**src/rtl/adc_fe_pkg.sv**
```systemverilog
// Shared types and helpers for the LVDS ADC front end: alignment FSM states,
// frame geometry helpers and the expected FCO frame pattern.
package adc_fe_pkg;

    typedef enum logic [1:0] {
        SEARCH = 2'd0,
        VERIFY = 2'd1,
        LOCKED = 2'd2
    } align_state_e;

    localparam int MAX_BPL = 64;

    function automatic int calc_bpl(input int bits, input int lanes_per_ch);
        return bits / lanes_per_ch;
    endfunction

    function automatic int calc_frame_cycles(input int bits, input int lanes_per_ch);
        return bits / lanes_per_ch / 2;
    endfunction

    // Expected window in the low bpl bits, MSB first: bpl/2 ones then bpl/2 zeros.
    function automatic logic [MAX_BPL-1:0] fco_pattern(input int bpl);
        logic [MAX_BPL-1:0] pat;
        pat = '0;
        for (int i = 0; i < MAX_BPL; i++) begin
            if (i < bpl && i >= bpl / 2) begin
                pat[i] = 1'b1;
            end
        end
        return pat;
    endfunction

endpackage

```
**src/rtl/adc_lane_window.sv**
```systemverilog
// One DDR lane (or the FCO): a 2*BPL-bit shift register fed with {rise, fall}
// each cycle, and the BPL-bit frame window selected by the bitslip offset.
module adc_lane_window #(
    parameter int BPL = 8,
    localparam int OFF_W = (BPL > 1) ? $clog2(BPL) : 1
) (
    input  logic             clk,
    input  logic             rst,
    input  logic             rise,
    input  logic             fall,
    input  logic [OFF_W-1:0] offset,
    output logic [BPL-1:0]   window
);

    logic [2*BPL-1:0] shreg_q;
    logic [2*BPL-1:0] shreg_d;

    // The fall bit is later in time, so it becomes the newest bit at the LSB.
    always_comb begin
        shreg_d = {shreg_q[2*BPL-3:0], rise, fall};
    end

    always_ff @(posedge clk) begin
        if (rst) begin
            shreg_q <= '0;
        end else begin
            shreg_q <= shreg_d;
        end
    end

    assign window = shreg_q[offset +: BPL];

endmodule

```
**src/rtl/adc_deser_align.sv**
```systemverilog
// Multi-channel LVDS ADC deserialiser: assembles BITS-wide samples per channel
// and searches the bitslip offset until the FCO window matches, then locks.
module adc_deser_align
    import adc_fe_pkg::*;
#(
    parameter int CHANNELS     = 4,
    parameter int LANES_PER_CH = 2,
    parameter int BITS         = 16,
    parameter int LOCK_COUNT   = 4,
    parameter int MISS_LIMIT   = 2,
    localparam int NLANES      = CHANNELS * LANES_PER_CH,
    localparam int BPL         = calc_bpl(BITS, LANES_PER_CH),
    localparam int OFF_W       = $clog2(BPL)
) (
    input  logic                       dco_clk,
    input  logic                       rst,
    input  logic [NLANES-1:0]          bit_rise,
    input  logic [NLANES-1:0]          bit_fall,
    input  logic                       fco_rise,
    input  logic                       fco_fall,
    input  logic                       auto_en,
    input  logic                       slip_req,
    output logic [CHANNELS*BITS-1:0]   word,
    output logic                       word_valid,
    output logic                       aligned,
    output logic [OFF_W-1:0]           slip_offset,
    output logic                       align_pulse,
    output logic                       align_err_pulse,
    output logic [15:0]                err_count
);

    localparam int F      = calc_frame_cycles(BITS, LANES_PER_CH);
    localparam int FC_W   = (F > 1) ? $clog2(F) : 1;
    localparam int CNT_W  = $clog2(LOCK_COUNT + 1);
    localparam int MISS_W = $clog2(MISS_LIMIT + 1);
    localparam logic [MAX_BPL-1:0] FCO_FULL = fco_pattern(BPL);
    localparam logic [BPL-1:0]     FCO_EXP  = FCO_FULL[BPL-1:0];

    if (BITS % (2 * LANES_PER_CH) != 0) begin : g_bits_check
        $error("adc_deser_align: BITS must be a multiple of 2*LANES_PER_CH");
    end

    logic [CHANNELS*BITS-1:0] frame_word;
    logic [BPL-1:0]           fco_win;

    align_state_e          state_q, state_d;
    logic [OFF_W-1:0]      offset_q, offset_d, offset_inc;
    logic [FC_W-1:0]       fc_q, fc_d;
    logic [CNT_W-1:0]      cnt_q, cnt_d, cnt_inc;
    logic [MISS_W-1:0]     miss_q, miss_d, miss_inc;
    logic [15:0]           err_count_q, err_count_d;
    logic [CHANNELS*BITS-1:0] word_q, word_d;
    logic                  word_valid_q, word_valid_d;
    logic                  align_pulse_q, align_pulse_d;
    logic                  align_err_pulse_q, align_err_pulse_d;
    logic                  eval, frame_ok, manual_slip;

    // Lane 0 of each channel feeds the most significant BPL bits of its sample.
    for (genvar i = 0; i < NLANES; i++) begin : g_lane
        adc_lane_window #(.BPL(BPL)) u_lane (
            .clk    (dco_clk),
            .rst    (rst),
            .rise   (bit_rise[i]),
            .fall   (bit_fall[i]),
            .offset (offset_q),
            .window (frame_word[(i / LANES_PER_CH) * BITS
                                + (LANES_PER_CH - 1 - (i % LANES_PER_CH)) * BPL +: BPL])
        );
    end

    adc_lane_window #(.BPL(BPL)) u_fco (
        .clk    (dco_clk),
        .rst    (rst),
        .rise   (fco_rise),
        .fall   (fco_fall),
        .offset (offset_q),
        .window (fco_win)
    );

    assign eval        = (fc_q == '0);
    assign frame_ok    = (fco_win == FCO_EXP);
    assign manual_slip = slip_req && !auto_en;
    assign offset_inc  = (offset_q == OFF_W'(BPL - 1)) ? '0 : offset_q + OFF_W'(1);
    assign cnt_inc     = cnt_q + CNT_W'(1);
    assign miss_inc    = miss_q + MISS_W'(1);

    always_comb begin
        state_d           = state_q;
        offset_d          = offset_q;
        cnt_d             = cnt_q;
        miss_d            = miss_q;
        err_count_d       = err_count_q;
        word_d            = word_q;
        word_valid_d      = 1'b0;
        align_pulse_d     = 1'b0;
        align_err_pulse_d = 1'b0;
        fc_d              = (fc_q == FC_W'(F - 1)) ? '0 : fc_q + FC_W'(1);

        // A manual slip overrides any frame result evaluated in the same cycle.
        if (manual_slip) begin
            offset_d          = offset_inc;
            state_d           = SEARCH;
            cnt_d             = '0;
            miss_d            = '0;
            align_err_pulse_d = (state_q == LOCKED);
        end else if (eval) begin
            unique case (state_q)
                SEARCH: begin
                    if (frame_ok) begin
                        if (LOCK_COUNT <= 1) begin
                            state_d       = LOCKED;
                            align_pulse_d = 1'b1;
                        end else begin
                            state_d = VERIFY;
                            cnt_d   = CNT_W'(1);
                        end
                    end else if (auto_en) begin
                        offset_d = offset_inc;
                    end
                end
                VERIFY: begin
                    if (frame_ok) begin
                        cnt_d = cnt_inc;
                        if (cnt_inc == CNT_W'(LOCK_COUNT)) begin
                            state_d       = LOCKED;
                            align_pulse_d = 1'b1;
                            miss_d        = '0;
                        end
                    end else begin
                        state_d = SEARCH;
                        cnt_d   = '0;
                        if (auto_en) begin
                            offset_d = offset_inc;
                        end
                    end
                end
                LOCKED: begin
                    if (frame_ok) begin
                        miss_d       = '0;
                        word_valid_d = 1'b1;
                        word_d       = frame_word;
                    end else begin
                        err_count_d = (err_count_q == 16'hFFFF) ? err_count_q
                                                                : err_count_q + 16'd1;
                        if (miss_inc == MISS_W'(MISS_LIMIT)) begin
                            state_d           = SEARCH;
                            align_err_pulse_d = 1'b1;
                            miss_d            = '0;
                            cnt_d             = '0;
                            if (auto_en) begin
                                offset_d = offset_inc;
                            end
                        end else begin
                            miss_d = miss_inc;
                        end
                    end
                end
                default: begin
                    state_d = SEARCH;
                end
            endcase
        end
    end

    always_ff @(posedge dco_clk) begin
        if (rst) begin
            state_q           <= SEARCH;
            offset_q          <= '0;
            fc_q              <= '0;
            cnt_q             <= '0;
            miss_q            <= '0;
            err_count_q       <= '0;
            word_q            <= '0;
            word_valid_q      <= 1'b0;
            align_pulse_q     <= 1'b0;
            align_err_pulse_q <= 1'b0;
        end else begin
            state_q           <= state_d;
            offset_q          <= offset_d;
            fc_q              <= fc_d;
            cnt_q             <= cnt_d;
            miss_q            <= miss_d;
            err_count_q       <= err_count_d;
            word_q            <= word_d;
            word_valid_q      <= word_valid_d;
            align_pulse_q     <= align_pulse_d;
            align_err_pulse_q <= align_err_pulse_d;
        end
    end

    assign word            = word_q;
    assign word_valid      = word_valid_q;
    assign aligned         = (state_q == LOCKED);
    assign slip_offset     = offset_q;
    assign align_pulse     = align_pulse_q;
    assign align_err_pulse = align_err_pulse_q;
    assign err_count       = err_count_q;

endmodule

```
**config.mk**
```make
export PLATFORM = asap7
export DESIGN_NAME = adc_deser_align
export DESIGN_NICKNAME = d
export VERILOG_FILES = /design/src/rtl/adc_fe_pkg.sv /design/src/rtl/adc_lane_window.sv /design/src/rtl/adc_deser_align.sv
export SDC_FILE = /design/constraint.sdc
export NUM_CORES = 1
export LEC_CHECK = 0
export ABC_AREA = 0
export BUFFER_PORTS_ARGS = -buffer_cell BUFx2_ASAP7_75t_R
export CELL_PAD_IN_SITES_DETAIL_PLACEMENT = 1
export CELL_PAD_IN_SITES_GLOBAL_PLACEMENT = 1
export CORE_UTILIZATION = 45
export CORNER = BC
export DETAILED_ROUTE_END_ITERATION = 10
export PLACE_DENSITY_LB_ADDON = 0.1
export SLEW_MARGIN = 20
export SYNTH_ARGS = -nofsm -noshare
export SYNTH_HDL_FRONTEND = slang
export SYNTH_SLANG_ARGS = --single-unit
```
**constraint.sdc**
```tcl
# times in ps, capacitances in fF
create_clock -name dco_clk -period 630 [get_ports dco_clk]
set_input_delay 31.5 -clock dco_clk [delete_from_list [all_inputs] [get_ports dco_clk]]
set_output_delay 31.5 -clock dco_clk [all_outputs]
set_load 5 [all_outputs]
```
==> metrics.yaml, run 1 <==
reg2reg_depth: 9
synth_compound_area_frac: 0.254
finalCritPeriodShare: 0.771
diodes: 0
synth-warning-count: 1
skew_ps: 6.22
final.min_clock_period_ps: 486
ant_nets: 0
hold_path.class: "in2reg"
holdBufCountCts: 70
tightest_slew_ps: 239
tns_ps: 0
setup_ws_ps: 144
multi_input_area_um2: 87.4
clock.fmax_mhz: 2060
core_um2: 372
syn2layout_area_growth_pct: 10.2
grt_usage: 0.0911
insertion_delay_ps: 75
critical_path_buf_inv_count: 2
rrSetupSlack_ps: 144
drive_gt1_frac: 0.394
htreeDepth: 1
status: "finished, final reports clean"
nets: 1527
critPathKind: "reg2reg"
r2r-start: "slip_offset[0]"
stdcell_count: 1668
end_kind: "flip-flop"
cp_top_family: "simple AND/OR/NAND/NOR gates"
drv_cap: 0
hold_depth: 5
gp_congestion: 0.562
hp-start: "bit_rise[4]"
numCtsBuffers: 28
critPathRequiredTime_ps: 693
clock-sinks: 230
place_hpwl_um: 2340
fp.dieH_um: 21.4
crit_path_cell_trace: "INVx2 -> AO21x1 -> AO222x2 -> AOI22x1 -> NAND3x1 -> OR4x2 -> BUFx6f -> NAND2x1 -> OA211x2"
power_density_nw_per_um2: 7110
drt_first_pass_iters: 6
grt_overflow: 0
avgSynthCellArea_um2: 0.122
rsz0062_at_grt: "false"
critPathMaxFanout: 78
synth_cell_types: 36
dp_cells: 1542
die-area_um2: 459
place_ws_ps: 156
postCtsSetupBuffers: 0
layout_commonest_cell: "DFFHQNx1"
fp.dieW_um: 21.4
io_pins: 109
hold_end: "g_lane[4].u_lane.shreg_q[1]"
clk_pin_slew_worst_paths_ps: 13
slew_viol_final: 0
clockRootBuffer: "BUFx4"
synth_top_area_share: 0.395
syn_area_um2: 170
via_count: 11781
yosys.area.top_type: "DFFHQNx1"
r2r-end: "word[52]"
synth_fa_ha_area_frac: 0
wl_um: 3510
synthXorXnorAreaFrac: 0.00661
post_synth_and_or_nand_nor_area_fraction: 0.254
slowest_delay_ps: 81
setup_viol: 0
synthCells: 1390
grt_pass1_vias: 10860
finalHoldViolCount: 0
critPathArrivalTime_ps: 549
slew_headroom: 0.252
wire_per_inst_um: 2.10
seq_area_frac_synth: 0.395
layout.area.seq_um2: 67.1
drc: 0
ys_seq_elements: 230
final_cell_mix: "227 x DFFHQNx1, 189 x NAND2x1, 189 x BUFx2"
grt_max_degree: 105
slowest_stage: "DFFHQNx3"
io_buffers: 108
clockBufferDepth: 3
drt-initial-drc-count: 255
routed_via_density: 7.06
grt_pass1_wl_um: 5550
final_util: 0.504
ir_worst_vdd_uv: 1620
crit_path_start_kind: "flip-flop"
p_leak_nw: 123
synth_area_leaders: "DFFHQNx1 39%, NAND2x1 9.7%, OA211x2 9.7%"
synth_comb_area_leader: "compound AO/OA/AOI/OAI gates"
cts_resized: 0
fp-row-count: 71
tritoncts: "built"
fillers: 2584
initial_core_util: 0.457
syn_nets: 1412
## final cells by class
| cell class | instances | area share |
|---|---|---|
| multi-input combinational | 896 | 0.467 |
| sequential | 230 | 0.359 |
| timing repair buffer | 193 | 0.0770 |
| clock buffer | 48 | 0.0374 |
| inverter | 156 | 0.0367 |
| tap | 142 | 0.0221 |
| clock inverter | 3 | 0.00117 |
## synthesized netlist by cell type, drive strengths merged
library cell / instances
AO222: 1
NOR3: 2
AO32: 18
OA21: 74
OAI21: 1
INV: 156
AND2: 105
XNOR2: 6
OA22: 1
NOR2: 128
XOR2: 1
BUF: 108
AO21: 131
NAND3: 2
OR5: 1
AOI221: 3
AO211: 2
OA211: 141
DFFHQN: 230
OAI22: 2
OR4: 5
AOI22: 1
AND3: 15
OR2: 17
AND4: 4
NAND2: 189
OR3: 13
AOI21: 27
AOI211: 3
AND5: 3
## layer usage
metal,routed length (um),GRT usage,up-vias
M4,271,0.0231,73
M1,-,-,4817
M3,1420,0.152,456
M2,1760,0.257,6435
M7,0,0,-
M5,62,0.0159,0
M6,0,0,0
## registers in the layout, indices dropped and copies added (netlist names)
register	count
align_err_pulse	1
slip_offset	3
state_q	2
u_fco.shreg_q	15
miss_q	2
word_valid	1
fc_q	2
g_lane.u_lane.shreg_q	120
word	64
align_pulse	1
err_count	16
cnt_q	3
## worst max path at each step
stage	start	to	slack (ps)	cells after the start
2_1_floorplan	slip_offset[0]	err_count[8]	366	10
3_3_place_gp	slip_offset[1]	word[45]	163	9
3_5_place_dp	slip_offset[1]	word[52]	156	8
4_1_cts	slip_offset[1]	word[52]	157	8
5_1_grt	slip_offset[1]	word[52]	129	9
6_report	slip_offset[0]	word[52]	144	9
## stage by stage
stage	cell area, um^2	power [mW]	hold slack [ps]
after detailed placement	174	0.859	32.9
after floorplan	170	0.830	31.8
after global routing	187	1.37	0.380
final	187	1.33	6.34
after global placement	174	0.858	32.6
after CTS	187	1.33	0.0398
## power by group
| part | switching (mW) | internal (mW) |
|---|---|---|
| Sequential | 0.0191 | 0.560 |
| Combinational | 0.129 | 0.146 |
| Clock | 0.204 | 0.273 |
## cell families after synthesis
logic type | after synthesis
AO/OA/AOI/OAI | 405
XOR/XNOR | 7
AND/OR/NAND/NOR | 484
buffers and inverters | 264
flip-flops | 230
## worst reg2reg max path, stage by stage (launching register included)
cell      delay [ps]
DFFHQNx3          81
INVx2             81
AO21x1            38
AO222x2           31
AOI22x1           13
NAND3x1           41
OR4x2             67
BUFx6f            57
NAND2x1           42
OA211x2           22
No activity file was read; power rests on OpenSTA's default activity.
==> run 2, diff against run 1 <==
==> constraint.sdc (replaced) <==
# times in ps, capacitances in fF
create_clock -name dco_clk -period 460 [get_ports dco_clk]
set_input_delay 23 -clock dco_clk [delete_from_list [all_inputs] [get_ports dco_clk]]
set_output_delay 23 -clock dco_clk [all_outputs]
set_load 5 [all_outputs]
==> run 2 against run 1 <==
Clock skew is 0.12 ps lower. Sequential power up 35%. Critical path depth increased by 1. Core utilization increased by 0.34 points. Final area rose by 0.68%. Count of clock-buffer cells in the layout did not move. Register-to-register slack got worse by 46 ps. Largest cell class unchanged. Largest power group unchanged.
==> metrics.yaml, run 2 (synthesis gave the netlist of run 1 again) <==
clock.fmax_mhz: 2760  # was 2060 MHz
grt_pass1_wl_um: 5550  # about the same
wire_per_inst_um: 2.10  # about the same
slew_headroom: 0.159  # was 0.252
critPathArrivalTime_ps: 426  # was 549 ps
fillers: 2602  # was 2584
initial_core_util: 0.457  # unchanged
critPathKind: "reg2reg"  # unchanged
io_buffers: 108  # unchanged
tns_ps: 0  # unchanged
ant_nets: 0  # unchanged
tightest_slew_ps: 269  # was 239 ps
via_count: 11800  # was 11781
routed_via_density: 7.03  # was 7.06
fp-row-count: 71  # unchanged
numCtsBuffers: 28  # unchanged
grt_pass1_vias: 10927  # was 10860
clock-sinks: 230  # unchanged
slew_viol_final: 0  # unchanged
drive_gt1_frac: 0.398  # was 0.394
layout.area.seq_um2: 67.1  # unchanged
rsz0062_at_grt: "false"  # unchanged
layout_commonest_cell: "DFFHQNx1"  # unchanged
critPathMaxFanout: 57  # was 78
core_um2: 372  # unchanged
crit_path_start_kind: "flip-flop"  # unchanged
drv_cap: 0  # unchanged
finalHoldViolCount: 0  # unchanged
final_cell_mix: "227 x DFFHQNx1, 193 x BUFx2, 189 x NAND2x1"  # was 227 x DFFHQNx1, 189 x NAND2x1, 189 x BUFx2
grt_usage: 0.0912  # was 0.0911
grt_max_degree: 126  # was 105
fp.dieH_um: 21.4  # unchanged
place_hpwl_um: 2320  # was 2340 um
diodes: 0  # unchanged
io_pins: 109  # unchanged
ir_worst_vdd_uv: 2570  # was 1620 uV
final_util: 0.507  # was 0.504
hold_path.class: "in2reg"  # unchanged
insertion_delay_ps: 75  # about the same
syn2layout_area_growth_pct: 11.0  # was 10.2%
die-area_um2: 459  # unchanged
regMostFlops: "g_lane.u_lane.shreg_q"  # unchanged
multi_input_area_um2: 87.4  # unchanged
drc: 0  # unchanged
drt_first_pass_iters: 4  # was 6
p_leak_nw: 124  # was 123 nW
nets: 1538  # was 1527
end_kind: "flip-flop"  # unchanged
wl_um: 3530  # was 3510 um
fp.dieW_um: 21.4  # unchanged
htreeDepth: 1  # unchanged
grt_overflow: 0  # unchanged
gp_congestion: 0.542  # was 0.562
clockRootBuffer: "BUFx4"  # unchanged
largest_reg_flops: 120  # unchanged
power_density_nw_per_um2: 9820  # was 7110 nW/um^2
status: "finished, final reports clean"  # unchanged
finalCritPeriodShare: 0.787  # was 0.771
skew_ps: 6.10  # was 6.22 ps
critPathRequiredTime_ps: 523  # was 693 ps
final.min_clock_period_ps: 362  # was 486 ps
drt-initial-drc-count: 240  # was 255
setup_viol: 0  # unchanged
clk_pin_slew_worst_paths_ps: 13  # about the same
postCtsSetupBuffers: 0  # unchanged
clockBufferDepth: 3  # unchanged
tritoncts: "built"  # unchanged
run 2: changes by cell type in the layout (fill, tap and decap cells not counted):
cell    delta
BUFx4f     -2
BUFx6f     +1
BUFx3      +5
INVx3      -1
BUFx2      +4
BUFx12     +3
run 2: metrics by stage:
step	total power [mW]	instances	hold WS (ps)	worst slack, ps	cell area (um^2)
6_report	1.85	1678	3.60	97.9	188
5_1_grt	1.90	1678	1.60	85.2	188
4_1_cts	1.86	1678	2.38	104	188
3_5_place_dp	1.17	1548	35.9	103	175
3_3_place_gp	1.17	1548	35.6	110	175
2_1_floorplan	1.14	1390	25.2	196	170
run 2: repair_timing:
item / CTS / global route
endpoints found under the hold margin: 56 / 0
gates resized for setup: 0 / 0
hold buffers: 80 / 0
run 2: final cells by class:
type                            count  share of cell area
Timing Repair Buffer              204              0.0815
Multi-Input combinational cell    896               0.464
Clock inverter                      2            0.000774
Tap cell                          142              0.0220
Sequential cell                   230               0.356
Clock buffer                       48              0.0392
Inverter                          156              0.0364
run 2: worst paths after layout:
kind / from / end / slack, ps / cells past startpoint
setup / recovery: slip_offset[0] / word[61] / 98 / 10
setup reg to reg: slip_offset[0] / word[61] / 98 / 10
hold reg to reg: g_lane[1].u_lane.shreg_q[4] / g_lane[1].u_lane.shreg_q[6] / 33 / 1
hold / removal: rst / err_count[11] / 4 / 3
run 2: routing by layer:
layer  GRT usage  wire length [um]
M2         0.250              1730
M6             0                 0
M7             0                 0
M5        0.0154                65
M4        0.0224               254
M3         0.159              1480
run 2: critical path, stage by stage (launching register included):
cell	delay, ps
DFFHQNx3	63
BUFx3	35
AND2x2	28
AO21x1	21
OAI22x1	12
OA211x2	22
NAND3x1	9
OR4x2	54
BUFx6f	36
NAND2x1	18
OA211x2	21
run 2: where the power goes:
group / leakage [nW] / switching, mW / internal (mW)
Combinational: 79.7 / 0.186 / 0.199
Clock: 6.38 / 0.279 / 0.404
Sequential: 38.0 / 0.0152 / 0.767
